Note: the PDK is modified. The flow below ran on ASAP7 with modified .lib files, in which the cells' delays, pin capacitances and power were randomly rescaled. The results are therefore not those of the original ASAP7. The other PDK files (.lef, .gds, wire RC) are unchanged.

--- config.mk ---
export PLATFORM = asap7
export DESIGN_NAME = chan_sum_pipe
export DESIGN_NICKNAME = d
export VERILOG_FILES = /design/src/rtl/chan_sum_pkg.sv /design/src/rtl/chan_sum_level.sv /design/src/rtl/chan_sum_pipe.sv
export SDC_FILE = /design/constraint.sdc
export NUM_CORES = 2
export LEC_CHECK = 0
export ABC_AREA = 1
export BC_NLDM_LIB_FILES = /design/modified/asap7sc7p5t_AO_RVT_FF_nldm_211120.lib /design/modified/asap7sc7p5t_INVBUF_RVT_FF_nldm_220122.lib /design/modified/asap7sc7p5t_OA_RVT_FF_nldm_211120.lib /design/modified/asap7sc7p5t_SIMPLE_RVT_FF_nldm_211120.lib /design/modified/asap7sc7p5t_SEQ_RVT_FF_nldm_220123.lib
export BUFFER_PORTS_ARGS = -buffer_cell BUFx2_ASAP7_75t_R
export CAP_MARGIN = 10
export CORE_UTILIZATION = 50
export CORNER = BC
export DETAILED_ROUTE_END_ITERATION = 8
export GPL_TIMING_DRIVEN = 0
export MAX_ROUTING_LAYER = M5
export PLACE_DENSITY = 0.7
export SLEW_MARGIN = 20
export SYNTH_ARGS = -nofsm -noshare
export SYNTH_HDL_FRONTEND = slang
export SYNTH_SLANG_ARGS = --single-unit
--- constraint.sdc ---
# times in ps, capacitances in fF
create_clock -name clk -period 1930 [get_ports clk]
set_clock_uncertainty 5 [all_clocks]
set_input_delay 289.5 -clock clk [delete_from_list [all_inputs] [get_ports clk]]
set_output_delay 289.5 -clock clk [all_outputs]
set_load 5 [all_outputs]
--- src/rtl/chan_sum_pkg.sv ---
// Shared helpers for the chan_sum adder tree: level count, padded channel count,
// and the overflow counter width.
package chan_sum_pkg;

    localparam int OVF_CNT_W = 16;

    function automatic int clog2(input int n);
        int r;
        r = 0;
        while ((1 << r) < n) r++;
        return r;
    endfunction

    function automatic int pad_ch(input int n);
        return 1 << clog2(n);
    endfunction

endpackage

--- src/rtl/chan_sum_level.sv ---
// One registered level of the adder tree: N_IN lanes in, N_IN/2 pairwise sums out.
module chan_sum_level
    import chan_sum_pkg::*;
#(
    parameter int N_IN  = 2,
    parameter int SUM_W = 24
) (
    input  logic                        clk,
    input  logic                        rst,
    input  logic                        en,
    input  logic                        in_valid,
    input  logic [N_IN*SUM_W-1:0]       in_data,
    output logic                        out_valid,
    output logic [(N_IN/2)*SUM_W-1:0]   out_data
);

    localparam int N_OUT = N_IN / 2;

    logic [N_OUT*SUM_W-1:0] sum_nxt;

    for (genvar j = 0; j < N_OUT; j++) begin : g_add
        assign sum_nxt[j*SUM_W +: SUM_W] = in_data[(2*j)*SUM_W +: SUM_W]
                                         + in_data[(2*j+1)*SUM_W +: SUM_W];
    end

    always_ff @(posedge clk or posedge rst) begin
        if (rst) begin
            out_valid <= 1'b0;
            out_data  <= '0;
        end else if (en) begin
            out_valid <= in_valid;
            out_data  <= sum_nxt;
        end
    end

endmodule

--- src/rtl/chan_sum_pipe.sv ---
// Pipelined N-channel masked adder tree with valid/ready and overflow tracking.
// Define CHAN_SUM_SAT_EN to clamp out_sum on overflow instead of wrapping.
module chan_sum_pipe
    import chan_sum_pkg::*;
#(
    parameter int   N_CH   = 16,
    parameter int   W      = 23,
    parameter int   SIGNED = 0,
    localparam int  L      = clog2(N_CH),
    localparam int  SUM_W  = W + L
) (
    input  logic                  clk,
    input  logic                  rst,
    input  logic                  in_valid,
    output logic                  in_ready,
    input  logic [N_CH*W-1:0]     in_data,
    input  logic [N_CH-1:0]       ch_mask,
    output logic                  out_valid,
    input  logic                  out_ready,
    output logic [W-1:0]          out_sum,
    output logic [SUM_W-1:0]      out_full,
    output logic                  out_ovf,
    output logic [OVF_CNT_W-1:0]  ovf_cnt
);

    localparam int N_P    = pad_ch(N_CH);
    localparam int TREE_W = (2*N_P - 1) * SUM_W;

    // All tree levels live in one flat bus; level i starts at this lane index.
    function automatic int lvl_off(input int i);
        return 2*N_P - ((2*N_P) >> i);
    endfunction

    logic                  en;
    logic [N_P*SUM_W-1:0]  s0_nxt;
    logic [N_P*SUM_W-1:0]  s0_q;
    logic                  s0_vld;
    wire  [TREE_W-1:0]     tree;
    wire  [L:0]            vld;

    // One global stall: nothing moves unless the output slot is free or draining.
    assign en        = !out_valid || out_ready;
    assign in_ready  = en;
    assign out_valid = vld[L];
    assign out_full  = tree[lvl_off(L)*SUM_W +: SUM_W];

    always_comb begin
        s0_nxt = '0;
        for (int k = 0; k < N_CH; k++) begin
            if (ch_mask[k]) begin
                if (SIGNED != 0) s0_nxt[k*SUM_W +: SUM_W] = SUM_W'($signed(in_data[k*W +: W]));
                else             s0_nxt[k*SUM_W +: SUM_W] = SUM_W'(in_data[k*W +: W]);
            end
        end
    end

    always_ff @(posedge clk or posedge rst) begin
        if (rst) begin
            s0_vld <= 1'b0;
            s0_q   <= '0;
        end else if (en) begin
            s0_vld <= in_valid;
            s0_q   <= s0_nxt;
        end
    end

    assign tree[0 +: N_P*SUM_W] = s0_q;
    assign vld[0]               = s0_vld;

    for (genvar i = 1; i <= L; i++) begin : g_lvl
        localparam int OFF_I = lvl_off(i-1);
        localparam int OFF_O = lvl_off(i);
        localparam int N_I   = N_P >> (i-1);

        chan_sum_level #(.N_IN(N_I), .SUM_W(SUM_W)) u_lvl (
            .clk       (clk),
            .rst       (rst),
            .en        (en),
            .in_valid  (vld[i-1]),
            .in_data   (tree[OFF_I*SUM_W +: N_I*SUM_W]),
            .out_valid (vld[i]),
            .out_data  (tree[OFF_O*SUM_W +: (N_I/2)*SUM_W])
        );
    end

    if (L == 0) begin : g_single
        assign out_sum = out_full[W-1:0];
        assign out_ovf = 1'b0;
    end else begin : g_final
        localparam int FOFF = lvl_off(L-1);

        logic [SUM_W-1:0] fin_nxt;
        logic [L:0]       top_bits;
        logic             ovf_nxt;
        logic [W-1:0]     sum_nxt;

        // Same sum the last level registers; out_sum/out_ovf are derived from it
        // so they land in the same cycle as out_full.
        assign fin_nxt  = tree[FOFF*SUM_W +: SUM_W] + tree[(FOFF+1)*SUM_W +: SUM_W];
        assign top_bits = fin_nxt[SUM_W-1:W-1];

        always_comb begin
            if (SIGNED != 0) ovf_nxt = !((&top_bits) || !(|top_bits));
            else             ovf_nxt = |fin_nxt[SUM_W-1:W];
`ifdef CHAN_SUM_SAT_EN
            if (ovf_nxt) begin
                if (SIGNED != 0) sum_nxt = fin_nxt[SUM_W-1] ? ~({W{1'b1}} >> 1) : ({W{1'b1}} >> 1);
                else             sum_nxt = '1;
            end else begin
                sum_nxt = fin_nxt[W-1:0];
            end
`else
            sum_nxt = fin_nxt[W-1:0];
`endif
        end

        always_ff @(posedge clk or posedge rst) begin
            if (rst) begin
                out_sum <= '0;
                out_ovf <= 1'b0;
            end else if (en) begin
                out_sum <= sum_nxt;
                out_ovf <= ovf_nxt;
            end
        end
    end

    always_ff @(posedge clk or posedge rst) begin
        if (rst)
            ovf_cnt <= '0;
        else if (out_valid && out_ready && out_ovf && (ovf_cnt != '1))
            ovf_cnt <= ovf_cnt + 1'b1;
    end

endmodule

--- asap7_excerpts/config.mk ---
# Some lines of asap7/config.mk
# The design's config.mk overrides what is set with ?=.
export DONT_USE_CELLS          = *x1p*_ASAP7* *xp*_ASAP7*
export DONT_USE_CELLS          += SDF* ICG*
export IO_PLACER_H             ?= M4
export IO_PLACER_V             ?= M5
export MIN_ROUTING_LAYER       ?= M2
export MIN_CLK_ROUTING_LAYER   ?= M4
export MAX_ROUTING_LAYER       ?= M7
--- asap7_excerpts/tech.lef ---
# Some lines of asap7/lef/asap7_tech_1x_201209.lef
LAYER M1
  TYPE ROUTING ;
  DIRECTION VERTICAL ;
  PITCH 0.036 ;
  WIDTH 0.018 ;
END M1
LAYER M2
  TYPE ROUTING ;
  DIRECTION HORIZONTAL ;
  WIDTH 0.018 ;
  PITCH 0.045 0.036 ;
END M2
LAYER M3
  TYPE ROUTING ;
  DIRECTION VERTICAL ;
  PITCH 0.036 ;
  WIDTH 0.018 ;
END M3
LAYER M4
  TYPE ROUTING ;
  DIRECTION HORIZONTAL ;
  PITCH 0.048 ;
  WIDTH 0.024 ;
END M4
LAYER M5
  TYPE ROUTING ;
  DIRECTION VERTICAL ;
  PITCH 0.048 ;
  WIDTH 0.024 ;
END M5
LAYER M6
  TYPE ROUTING ;
  DIRECTION HORIZONTAL ;
  PITCH 0.064 ;
  WIDTH 0.032 ;
END M6
LAYER M7
  TYPE ROUTING ;
  DIRECTION VERTICAL ;
  PITCH 0.064 ;
  WIDTH 0.032 ;
  TYPE ROUTING ;
  DIRECTION VERTICAL ;
END M7
# Some lines of asap7/lef/asap7sc7p5t_28_R_1x_220121a.lef
SITE asap7sc7p5t
  CLASS CORE ;
  SIZE 0.054 BY 0.270 ;
END asap7sc7p5t
--- asap7_excerpts/setRC.tcl ---
# Some lines of asap7/setRC.tcl
# kohm/um and fF/um, for estimates until the routed wires are extracted.
set_layer_rc -layer M2 -resistance 4.62311E-02 -capacitance 1.84542E-01
set_layer_rc -layer M3 -resistance 3.63251E-02 -capacitance 1.53955E-01
set_layer_rc -layer M4 -resistance 2.03083E-02 -capacitance 1.89434E-01
set_layer_rc -layer M5 -resistance 1.93005E-02 -capacitance 1.71593E-01
set_layer_rc -layer M6 -resistance 1.18619E-02 -capacitance 1.76146E-01
set_layer_rc -layer M7 -resistance 1.25311E-02 -capacitance 1.47030E-01
set_wire_rc -signal -resistance 3.23151E-02 -capacitance 1.73323E-01
set_wire_rc -clock -resistance 5.13971E-02 -capacitance 1.44549E-01
--- asap7_excerpts/modified/cells.lib ---
/* modified .lib (not the original values) */
/* Excerpt of the modified library that the flow read. It holds, for a selection of cell families,
   the type with the most total area after synthesis. Some cells of the worst setup path after
   synthesis are included. Some of that path's arcs have their delay table, with only the index
   points near the path's slews and loads. The other tables are samples, cut to their first index
   points. All files have the units and conditions of the first. Other cells, attributes and tables
   are omitted. */
/* /design/modified/asap7sc7p5t_AO_RVT_FF_nldm_211120.lib (modified) */
library (asap7sc7p5t_AO_RVT_FF_nldm_211120) {
  delay_model : table_lookup;
  capacitive_load_unit (1,ff);
  leakage_power_unit : "1pW";
  time_unit : "1ps";
  voltage_unit : "1V";
  nom_voltage : 0.77;
  lu_table_template (delay_template_7x7_x1) {
    variable_1 : input_net_transition;
    variable_2 : total_output_net_capacitance;
  }
  cell (AO21x1_ASAP7_75t_R) {
    area : 0.08748;
    leakage_power () {
      value : 64.7919;
    }
    pin (Y) {
      direction : output;
      function : "(A1 * A2) + (B)";
      max_capacitance : 46.08;
      timing () {
        related_pin : "A1";
        timing_sense : positive_unate;
        timing_type : combinational;
        cell_rise (delay_template_7x7_x1) {
          index_1 ("5, 10");
          index_2 ("0.72, 1.44, 2.88");
          values ( \
            "9.8444, 11.6605, 14.9134", \
            "10.5454, 12.3644, 15.613" \
          );
        }
      }
    }
    pin (A1) {
      direction : input;
      capacitance : 0.570407;
    }
    pin (A2) {
      direction : input;
      capacitance : 0.583439;
    }
    pin (B) {
      direction : input;
      capacitance : 0.583706;
    }
  }
}
/* /design/modified/asap7sc7p5t_INVBUF_RVT_FF_nldm_220122.lib (modified) */
library (asap7sc7p5t_INVBUF_RVT_FF_nldm_211120) {
  lu_table_template (delay_template_7x7_x1) {
    variable_1 : input_net_transition;
    variable_2 : total_output_net_capacitance;
  }
  cell (BUFx2_ASAP7_75t_R) {
    area : 0.0729;
    leakage_power () {
      value : 83.4995;
    }
    pin (Y) {
      direction : output;
      function : "A";
      max_capacitance : 92.16;
      timing () {
        related_pin : "A";
        timing_sense : positive_unate;
        timing_type : combinational;
        cell_rise (delay_template_7x7_x1) {
          index_1 ("5, 10, 20, 40");
          index_2 ("2.88, 5.76, 11.52, 23.04");
          values ( \
            "9.08748, 11.5481, 16.2041, 25.3571", \
            "10.0091, 12.4713, 17.1265, 26.2769", \
            "11.6401, 14.096, 18.7505, 27.9074", \
            "13.9104, 16.3744, 21.0733, 30.2342" \
          );
        }
      }
    }
    pin (A) {
      direction : input;
      capacitance : 0.513567;
    }
  }
  cell (INVx1_ASAP7_75t_R) {
    area : 0.04374;
    leakage_power () {
      value : 47.9458;
    }
    pin (Y) {
      direction : output;
      function : "!A";
      max_capacitance : 46.08;
      timing () {
        related_pin : "A";
        timing_sense : negative_unate;
        timing_type : combinational;
        cell_rise (delay_template_7x7_x1) {
          index_1 ("20, 40");
          index_2 ("0.72, 1.44, 2.88");
          values ( \
            "6.25416, 8.31931, 11.5735", \
            "8.33947, 11.0781, 15.4373" \
          );
        }
      }
    }
    pin (A) {
      direction : input;
      capacitance : 0.676879;
    }
  }
}
/* /design/modified/asap7sc7p5t_OA_RVT_FF_nldm_211120.lib (modified) */
library (asap7sc7p5t_OA_RVT_FF_nldm_211120) {
  lu_table_template (delay_template_7x7_x1) {
    variable_1 : input_net_transition;
    variable_2 : total_output_net_capacitance;
  }
  power_lut_template (power_template_7x7_x1) {
    variable_1 : input_transition_time;
    variable_2 : total_output_net_capacitance;
  }
  cell (OAI21x1_ASAP7_75t_R) {
    area : 0.11664;
    leakage_power () {
      value : 95.2376;
    }
    pin (Y) {
      direction : output;
      function : "(!A1 * !A2) + (!B)";
      max_capacitance : 46.08;
      timing () {
        related_pin : "A1";
        timing_sense : negative_unate;
        timing_type : combinational;
        cell_rise (delay_template_7x7_x1) {
          index_1 ("5, 10, 20");
          index_2 ("0.72, 1.44");
          values ( \
            "4.42198, 5.53322", \
            "5.29512, 6.38893", \
            "6.7523, 8.10521" \
          );
        }
      }
      internal_power () {
        related_pin : "B";
        when : "(!A1 * A2)";
        rise_power (power_template_7x7_x1) {
          index_1 ("5, 10");
          index_2 ("0.72, 1.44, 2.88");
          values ( \
            "0.591797, 0.60324, 0.619155", \
            "0.578087, 0.584992, 0.599582" \
          );
        }
      }
    }
    pin (A1) {
      direction : input;
      capacitance : 1.27639;
    }
    pin (A2) {
      direction : input;
      capacitance : 1.11129;
    }
    pin (B) {
      direction : input;
      capacitance : 1.42026;
    }
  }
}
/* /design/modified/asap7sc7p5t_SIMPLE_RVT_FF_nldm_211120.lib (modified) */
library (asap7sc7p5t_SIMPLE_RVT_FF_nldm_250407) {
  lu_table_template (delay_template_7x7) {
    variable_1 : input_net_transition;
    variable_2 : total_output_net_capacitance;
  }
  power_lut_template (power_template_7x7) {
    variable_1 : input_transition_time;
    variable_2 : total_output_net_capacitance;
  }
  cell (AND3x1_ASAP7_75t_R) {
    area : 0.08748;
    cell_leakage_power : 104.461;
    leakage_power () {
      value : 104.461;
    }
    pin (Y) {
      direction : output;
      function : "(A * B * C)";
      max_capacitance : 46.08;
      timing () {
        related_pin : "A";
        timing_sense : positive_unate;
        timing_type : combinational;
        cell_rise (delay_template_7x7) {
          index_1 ("5, 10, 20");
          index_2 ("0.72, 1.44");
          values ( \
            "16.6758, 19.386", \
            "18.0052, 20.7004", \
            "20.6405, 23.3498" \
          );
        }
      }
    }
    pin (A) {
      direction : input;
      capacitance : 0.659855;
    }
    pin (B) {
      direction : input;
      capacitance : 0.618571;
    }
    pin (C) {
      direction : input;
      capacitance : 0.651871;
    }
  }
  cell (FAx1_ASAP7_75t_R) {
    area : 0.20412;
    cell_leakage_power : 191.968;
    leakage_power () {
      value : 191.968;
    }
    pin (CON) {
      direction : output;
      function : "(!A * !B) + (!A * !CI) + (!B * !CI)";
      max_capacitance : 46.08;
      timing () {
        related_pin : "A";
        timing_sense : negative_unate;
        timing_type : combinational;
        cell_rise (delay_template_7x7) {
          index_1 ("5, 10");
          index_2 ("0.72, 1.44");
          values ( \
            "11.3773, 14.4391", \
            "12.4743, 15.5463" \
          );
        }
      }
    }
    pin (SN) {
      direction : output;
      function : "(A * B * !CI) + (A * !B * CI) + (!A * B * CI) + (!A * !B * !CI)";
      max_capacitance : 46.08;
    }
    pin (A) {
      direction : input;
      capacitance : 1.77765;
    }
    pin (B) {
      direction : input;
      capacitance : 1.95052;
    }
    pin (CI) {
      direction : input;
      capacitance : 1.43662;
    }
  }
  cell (NAND2x1_ASAP7_75t_R) {
    area : 0.08748;
    cell_leakage_power : 69.3717;
    leakage_power () {
      value : 69.3717;
    }
    pin (Y) {
      direction : output;
      function : "(!A) + (!B)";
      max_capacitance : 46.08;
      timing () {
        related_pin : "A";
        timing_sense : negative_unate;
        timing_type : combinational;
        cell_rise (delay_template_7x7) {
          index_1 ("5, 10, 20");
          index_2 ("0.72, 1.44");
          values ( \
            "5.42846, 6.83004", \
            "6.57579, 7.98574", \
            "8.60601, 10.2836" \
          );
        }
      }
    }
    pin (A) {
      direction : input;
      capacitance : 1.10056;
    }
    pin (B) {
      direction : input;
      capacitance : 1.10216;
    }
  }
  cell (NOR2x1_ASAP7_75t_R) {
    area : 0.08748;
    cell_leakage_power : 65.1395;
    leakage_power () {
      value : 65.1395;
    }
    pin (Y) {
      direction : output;
      function : "(!A * !B)";
      max_capacitance : 46.08;
      timing () {
        related_pin : "B";
        timing_sense : negative_unate;
        timing_type : combinational;
        cell_fall (delay_template_7x7) {
          index_1 ("5, 10");
          index_2 ("2.88, 5.76");
          values ( \
            "7.30026, 11.7604", \
            "8.30227, 12.7907" \
          );
        }
      }
      internal_power () {
        related_pin : "B";
        rise_power (power_template_7x7) {
          index_1 ("5, 10");
          index_2 ("0.72, 1.44, 2.88");
          values ( \
            "0.658538, 0.673757, 0.685997", \
            "0.641617, 0.654238, 0.670871" \
          );
        }
      }
    }
    pin (A) {
      direction : input;
      capacitance : 1.01318;
    }
    pin (B) {
      direction : input;
      capacitance : 1.0269;
    }
  }
  cell (OR2x2_ASAP7_75t_R) {
    area : 0.08748;
    cell_leakage_power : 101.459;
    leakage_power () {
      value : 101.459;
    }
    pin (Y) {
      direction : output;
      function : "(A) + (B)";
      max_capacitance : 92.16;
      timing () {
        related_pin : "A";
        timing_sense : positive_unate;
        timing_type : combinational;
        cell_rise (delay_template_7x7) {
          index_1 ("5, 10, 20");
          index_2 ("1.44, 2.88, 5.76");
          values ( \
            "10.4271, 12.1465, 15.1775", \
            "11.5664, 13.2813, 16.318", \
            "13.7137, 15.4286, 18.4572" \
          );
        }
      }
    }
    pin (A) {
      direction : input;
      capacitance : 0.665978;
    }
    pin (B) {
      direction : input;
      capacitance : 0.663569;
    }
  }
  cell (TIEHIx1_ASAP7_75t_R) {
    area : 0.04374;
    cell_leakage_power : 1.05511;
    leakage_power () {
      value : 1.05511;
    }
    pin (H) {
      direction : output;
      function : "1";
    }
  }
  cell (XOR2x2_ASAP7_75t_R) {
    area : 0.16038;
    cell_leakage_power : 239.734;
    leakage_power () {
      value : 239.734;
    }
    pin (Y) {
      direction : output;
      function : "(A * !B) + (!A * B)";
      max_capacitance : 92.16;
      timing () {
        related_pin : "A";
        timing_sense : non_unate;
        timing_type : combinational;
        cell_rise (delay_template_7x7) {
          index_1 ("5, 10, 20");
          index_2 ("1.44, 2.88, 5.76");
          values ( \
            "20.8891, 23.227, 27.2067", \
            "22.216, 24.5576, 28.5365", \
            "24.5237, 26.8672, 30.8486" \
          );
        }
      }
    }
    pin (A) {
      direction : input;
      capacitance : 0.926118;
    }
    pin (B) {
      direction : input;
      capacitance : 1.00602;
    }
  }
}
/* /design/modified/asap7sc7p5t_SEQ_RVT_FF_nldm_220123.lib (modified) */
library (asap7sc7p5t_SEQ_RVT_FF_nldm_220123) {
  lu_table_template (delay_template_7x7) {
    variable_1 : input_net_transition;
    variable_2 : total_output_net_capacitance;
  }
  power_lut_template (passive_power_template_7x1) {
    variable_1 : input_transition_time;
  }
  cell (DFFASRHQNx1_ASAP7_75t_R) {
    area : 0.37908;
    leakage_power () {
      value : 200.205;
    }
    pin (QN) {
      direction : output;
      function : "IQN";
      max_capacitance : 46.08;
      timing () {
        related_pin : "CLK";
        timing_sense : non_unate;
        timing_type : rising_edge;
        cell_rise (delay_template_7x7) {
          index_1 ("5, 10");
          index_2 ("0.72, 1.44");
          values ( \
            "26.5996, 29.1426", \
            "27.6905, 30.2407" \
          );
        }
      }
    }
    pin (CLK) {
      direction : input;
      capacitance : 0.618877;
      internal_power () {
        when : "(!D * !RESETN * !SETN * !QN)";
        rise_power (passive_power_template_7x1) {
          index_1 ("5, 10, 20");
          values ( \
            "0.311085, 0.306584, 0.302224" \
          );
        }
      }
    }
    pin (D) {
      direction : input;
      capacitance : 0.766818;
    }
    pin (RESETN) {
      direction : input;
      capacitance : 0.987578;
    }
    pin (SETN) {
      direction : input;
      capacitance : 1.43229;
    }
    ff (IQN,IQNN) {
      clear : "!SETN";
      clocked_on : "CLK";
      next_state : "!D";
      preset : "!RESETN";
    }
  }
}
# results with the modified .lib
# Word-level counts from Yosys, hierarchy flattened
# Index checks and enable logic that the tools add are counted.
[totals] latch_bits=0 inputBits=388 ram_bits=0 output_inout_bits=69 memories=0 wordCells=52 reg_bits=882 romBits=0
[classes] add_sub_neg=16 order_cmp=0 mul=0 n_eq_ne=1 shift=0 reduce_logical=6 div=0 n_mux=16 n_bitwise=0
[ops] op="$add A27 B27 Y27" n=15
[ops] op="$mux W23" n=16
[ops] op="$add A16 B1 Y16 const B" n=1
[ops] op="$ne A16 B16 Y1 const B" n=1
[ops] op="$reduce_or A4 Y1" n=1
[ops] op="$logic_and A1 B1 Y1" n=3
[ops] op="$logic_not A1 Y1" n=1
[ops] op="$logic_or A1 B1 Y1" n=1

# Longest topological paths before layout
[logic_depth] depth_word=3 depth_mapped=15 mapped_depth_nobuf=15

# Hierarchy
# A second synthesis with hierarchy kept.
[hier_totals] hier_cells=10165 area_unflattened_um2=1123.520
[by_module_without_submodules] mod="chan_sum_level at g_lvl[1].u_lvl" cells_each=4257 seq_area_each_um2=82.260 n_inst=1 area_each_um2=440.870
[by_module_without_submodules] mod="chan_sum_pipe" cells_each=2187 seq_area_each_um2=155.044 n_inst=1 area_each_um2=292.839
[by_module_without_submodules] mod="chan_sum_level at g_lvl[2].u_lvl" cells_each=2073 seq_area_each_um2=41.320 n_inst=1 area_each_um2=216.469
[by_module_without_submodules] mod="chan_sum_level at g_lvl[3].u_lvl" cells_each=1091 seq_area_each_um2=20.849 n_inst=1 area_each_um2=112.733
[by_module_without_submodules] mod="chan_sum_level at g_lvl[4].u_lvl" cells_each=557 seq_area_each_um2=10.614 n_inst=1 area_each_um2=60.609

# Least setup slack after synthesis
# No wires, ideal clock.
[synth_timing] path_type="input port to output port" startpoint="input port out_ready" endpoint="output port in_ready" t_arrival_ps=369.1 path_stages=6 n_path_buf=4 setup_slack_ps=1266.4 required_time_ps=1635.5 path_cell_list="NOR2x1 -> INVx1 -> BUFx2 -> BUFx2 -> BUFx2 -> BUFx2"
[synth_via] elab_chain_cells=1
[synth_lines] item="from (decl)" line_no="chan_sum_pipe.sv:19" source="input logic out_ready,"
[synth_lines] item="$logic_or A1 B1 Y1" line_no="chan_sum_pipe.sv:42" source="assign en = !out_valid || out_ready;"
[synth_lines] item="to (decl)" line_no="chan_sum_pipe.sv:15" source="output logic in_ready,"
# Every way passes these cells.

# Final worst setup path
# Ends and elaborated chain as after synthesis.

# Cells and area after synthesis, for the excerpt's cell types
[synth_cells_by_type] cell_type="DFFASRHQNx1" n=761 total_area_um2=288.480
[synth_cells_by_type] cell_type="NOR2x1" n=1334 total_area_um2=116.698
[synth_cells_by_type] cell_type="OAI21x1" n=719 total_area_um2=83.864
[synth_cells_by_type] cell_type="AO21x1" n=811 total_area_um2=70.946
[synth_cells_by_type] cell_type="INVx1" n=1431 total_area_um2=62.592
[synth_cells_by_type] cell_type="NAND2x1" n=569 total_area_um2=49.776
[synth_cells_by_type] cell_type="AND3x1" n=384 total_area_um2=33.592
[synth_cells_by_type] cell_type="XOR2x2" n=121 total_area_um2=19.406
[synth_cells_by_type] cell_type="BUFx2" n=221 total_area_um2=16.111
[synth_cells_by_type] cell_type="OR2x2" n=107 total_area_um2=9.360
[synth_cells_by_type] cell_type="FAx1" n=15 total_area_um2=3.062
[synth_cells_by_type] cell_type="TIEHIx1" n=1 total_area_um2=0.044
[synth_cells_by_type] cell_type="types not in the excerpt (27)" n=698 total_area_um2=86.153
[synth_cells_by_type] cell_type="all cells" n=7172 total_area_um2=840.085

# Worst setup path after synthesis, arc by arc
# No wires, ideal clock.
[synth_path_start] path_type="input port to output port" input_arrival_ps=289.5
[synth_arcs] cell_type="NOR2x1" arc="B to Y" edges="rise to fall" input_transition_ps=0.0 load_fF=5.37 arc_delay_ps=10.1 out_arrival_ps=299.6
[synth_arcs] cell_type="INVx1" arc="A to Y" edges="fall to rise" input_transition_ps=20.6 load_fF=2.05 arc_delay_ps=9.8 out_arrival_ps=309.4
[synth_arcs] cell_type="BUFx2" arc="A to Y" edges="rise to rise" input_transition_ps=12.4 load_fF=5.14 arc_delay_ps=12.3 out_arrival_ps=321.8
[synth_arcs] cell_type="BUFx2" arc="A to Y" edges="rise to rise" input_transition_ps=10.9 load_fF=6.44 arc_delay_ps=13.2 out_arrival_ps=334.9
[synth_arcs] cell_type="BUFx2" arc="A to Y" edges="rise to rise" input_transition_ps=13.2 load_fF=6.68 arc_delay_ps=13.7 out_arrival_ps=348.7
[synth_arcs] cell_type="BUFx2" arc="A to Y" edges="rise to rise" input_transition_ps=13.6 load_fF=14.99 arc_delay_ps=20.5 out_arrival_ps=369.1
[synth_path_end] t_arrival_ps=369.1 required_time_ps=1635.5 setup_slack_ps=1266.4

# results with the modified .lib
==> impl_results.md <==
- Commonest register cell after synthesis: DFFASRHQNx1_ASAP7_75t_R
- Xor and xnor fraction of the mapped netlist area: 0.0342
- Count of state elements after synthesis: 761
- Deepest clock path buffer count: 3
- Worst Tran Pin Value: 136 ps
- Post-CTS Setup Repair Bufs: 0
- Largest delay share family, worst path: buffers and inverters
- Count of different cell masters after synthesis: 39
- Reg2Reg Capture Point: g_lvl[2].u_lvl.out_data[95]
- Post-synthesis compound-gate area fraction: 0.254
- Finish-stage setup viols: 0
- Clock buffers created by TritonCTS: 49
- Hold path endpoint: g_lvl[3].u_lvl.out_valid
- DP Worst Slack: 1187 ps
- Worst slew slack as a fraction of its limit: 0.575
- Maximum ir drop on the vdd rail: 1.69 mV
- Worst hold margin: 22.5 ps
- Max-cap violation count: 0
- Average vias per placed instance: 7.09
- Leak Pwr: 548 nW
- Final hold violation count: 0
- Outcome: completed
- Half-perimeter wire length of the detailed placement result: 16600 um
- DRC marker count from the first detailed-route iteration: 1112
- Overall power consumption: 4.51 mW
- Routed wire length on M3: 9850 um
- Type of the setup path with the least slack: input port to output pin
- Via count: 62905
- Unrepaired setup endpoints after global routing: false
- Minimum clock period: 748 ps
- Post-route setup TNS: 0 ps
- Crit. End Element: output pin
- Dominant combinational cell family by area after synthesis: simple AND/OR/NAND/NOR gates
- Detailed-routing wirelength on M2: 7940 um
- Maximum clock rate: 1340 MHz
- Number of H-tree levels: 2
- FF-to-FF setup slack: 1696 ps
- Post-layout worst setup margin: 1182 ps
- Required arrival time at the worst endpoint: 1636 ps
- Non-filler cells, final: 8873
- Post-layout util: 0.566
- Pwr/cell area: 4780 mW/mm2
- Part of the Yosys area used for sequential elements: 0.343
- Core box area: 0.00167 mm2
- Crit-path max cell delay: 23 ps
- Min-Delay Path Class: register to register
- Pin count of the biggest net entering global routing: 59
- Height of the die: 43.0 um
- Cell with the most instances on the worst path: BUFx2_ASAP7_75t_R
- Post-detailed-route wirelength per cell: 2.29 um
- Quantity of hold-fixing buffers added after cts: 0
- Die Footprint: 0.00185 mm2
- Post-Synthesis Mean Instance Area: 0.117 um2
- Die boundary width: 43.0 um
- Number of cells after detailed placement: 8781
- I/O Pins: 457
- Startpoint of the tightest hold check path: g_lvl[3].u_lvl.out_valid
- Final Instance Area: 944 um2
- Adder-cell area share of the yosys netlist: 0.00411
- Most frequent cells in the layout: INVx1_ASAP7_75t_R, NOR2x1_ASAP7_75t_R, AO21x1_ASAP7_75t_R
- CP bufs+invs: 7
- Area share of and/or/nand/nor cells after synthesis: 0.268
- Wire length after detailed routing: 20300 um
- Total iterations of the first detailed-routing run: 4
- CTS sink cnt: 761
- Overall overflow remaining after global route: 0
- Count of inserted antenna diode cells: 0
- Most common cell after layout, fill and taps aside: INVx1_ASAP7_75t_R
- Resize count post-CTS: 0
- M4 Wirelength: 2120 um
- Clock insertion delay at the later pin of the skew report: 51 ps
- Worst reg-to-reg path cell count: 8
- CTS clock-pin slew for the worst setup and hold paths: 8 ps
- Number of slew-limit violations in the final report: 0
- Worst Path Max Fanout: 10
- Fraction of final layout cells with drive strength greater than 1: 0.162
- Vias in the first global route: 56773
- Slowest stage cell, crit path: NOR2x1_ASAP7_75t_R
- Count of synthesis-stage warnings from yosys: 1
- Final nets: 8857
- Synthesized instance count: 7172
- Post-synthesis async set-or-reset flop share: 1.00
- Arrival time reported for the critical path endpoint: 454 ps
- Clock Tree Root: BUFx8_ASAP7_75t_R
- Initial cell density of the core: 0.503
- Area growth from synthesis to layout: 12.4%
- Tot GR Track Use: 0.170
- Placer's final routability congestion estimate: 0.665
- Post-route fraction of the period consumed by the critical path: 0.388
- Netlist area before placement: 840 um2
- Critical path, cell by cell: BUFx2 -> NOR2x1 -> INVx1 -> BUFx2 -> BUFx2 -> BUFx2 -> BUFx2 -> BUFx2
- Number of nets with antenna violations after routing: 0
- Type of element launching the critical path: input port
- Final routed DRC violation total: 0
- First-pass GRT wire length: 30800 um
- Worst Hold Path Cells: 1
- Reg-to-reg startpoint: g_lvl[4].u_lvl.out_valid
- Number of rows created at floorplan: 151
- Instance area at placement: 922 um2
- Count of buffers from port buffering: 456
- TritonCTS clock tree: built
## layer usage
metal | GRT usage | part of all wire | up-vias
M7 | - | 0 | -
M3 | 0.265 | 0.49 | 3623
M5 | 0.0158 | 0.020 | 0
M6 | - | 0 | 0
M1 | - | - | 24271
M4 | 0.0279 | 0.10 | 353
M2 | 0.327 | 0.39 | 34658
## Yosys cell counts, types with 3 or more instances
master,number,share of area
NOR2x1_ASAP7_75t_R,1334,0.14
BUFx2_ASAP7_75t_R,221,0.019
OA21x2_ASAP7_75t_R,125,0.015
NOR3x1_ASAP7_75t_R,8,0.0015
OR2x2_ASAP7_75t_R,107,0.011
AOI22x1_ASAP7_75t_R,3,0.00052
OA211x2_ASAP7_75t_R,28,0.0039
NAND3x2_ASAP7_75t_R,3,0.0010
FAx1_ASAP7_75t_R,15,0.0036
INVx2_ASAP7_75t_R,4,0.00028
AO21x1_ASAP7_75t_R,811,0.084
DFFASRHQNx1_ASAP7_75t_R,761,0.34
XOR2x2_ASAP7_75t_R,121,0.023
MAJx2_ASAP7_75t_R,3,0.00047
INVx1_ASAP7_75t_R,1431,0.075
AO22x1_ASAP7_75t_R,7,0.0011
NAND2x1_ASAP7_75t_R,569,0.059
AOI21x1_ASAP7_75t_R,169,0.023
OR4x1_ASAP7_75t_R,5,0.00061
AOI221x1_ASAP7_75t_R,13,0.0032
NAND2x2_ASAP7_75t_R,7,0.0012
OAI22x1_ASAP7_75t_R,108,0.019
AND4x1_ASAP7_75t_R,5,0.00061
AO32x1_ASAP7_75t_R,3,0.00042
XNOR2x2_ASAP7_75t_R,58,0.011
AOI211x1_ASAP7_75t_R,12,0.0025
OAI21x1_ASAP7_75t_R,719,0.10
AND3x1_ASAP7_75t_R,384,0.040
AND2x2_ASAP7_75t_R,122,0.013
CKINVDCx16_ASAP7_75t_R,3,0.0016
## worst max path at each step
stage / from / to / slack, ps / cells after the start
3_5_place_dp: out_ready / in_ready / 1187 / 8
2_1_floorplan: rst / g_lvl[1].u_lvl.out_data[0] / 303 / 1
5_1_grt: out_ready / in_ready / 1177 / 8
3_3_place_gp: rst / s0_q[261] / -205 / 2
4_1_cts: out_ready / in_ready / 1187 / 8
6_report: out_ready / in_ready / 1182 / 8
## worst reg2reg max path, stage delays in order, from the launching register on
cell	delay, ps
DFFASRHQNx1_ASAP7_75t_R	31
NOR2x1_ASAP7_75t_R	26
INVx1_ASAP7_75t_R	23
BUFx2_ASAP7_75t_R	16
BUFx2_ASAP7_75t_R	20
BUFx2_ASAP7_75t_R	28
BUFx2_ASAP7_75t_R	35
OAI21x1_ASAP7_75t_R	29
OAI22x1_ASAP7_75t_R	6
## power by group
group	switching [mW]	internal (mW)	leakage, nW	total [mW]
Sequential	0.245	0.790	90.2	1.04
Combinational	1.70	1.27	438	2.97
Clock	0.261	0.241	20.1	0.502
Total	2.21	2.30	548	4.51
## area by class of cell
cell class	instances	area [um2]
repair buffers	471	38.1
multi-input cells	4746	471
well taps	378	11.0
clock inverters	28	3.62
fillers	9407	725
plain buffers	226	16.8
flip-flops and latches	761	288
clock buffers	64	17.8
inverters	1438	64.2
tie cells	761	33.3
## state kept, by name, summed over array words and instances (netlist names)
register and count:
g_lvl.u_lvl.out_data 349, g_lvl.u_lvl.out_valid 4, s0_q 368, out_ovf 1, s0_vld 1, out_sum 22, ovf_cnt 16
## logic make-up after synthesis
group | Yosys count
AND/OR/NAND/NOR | 2550
AO/OA/AOI/OAI | 1999
buffers and inverters | 1664
flip-flops | 761
XOR/XNOR | 179
adder cells (fa/ha/maj) | 18
other | 1
No activity file was read; power rests on OpenSTA's default activity.
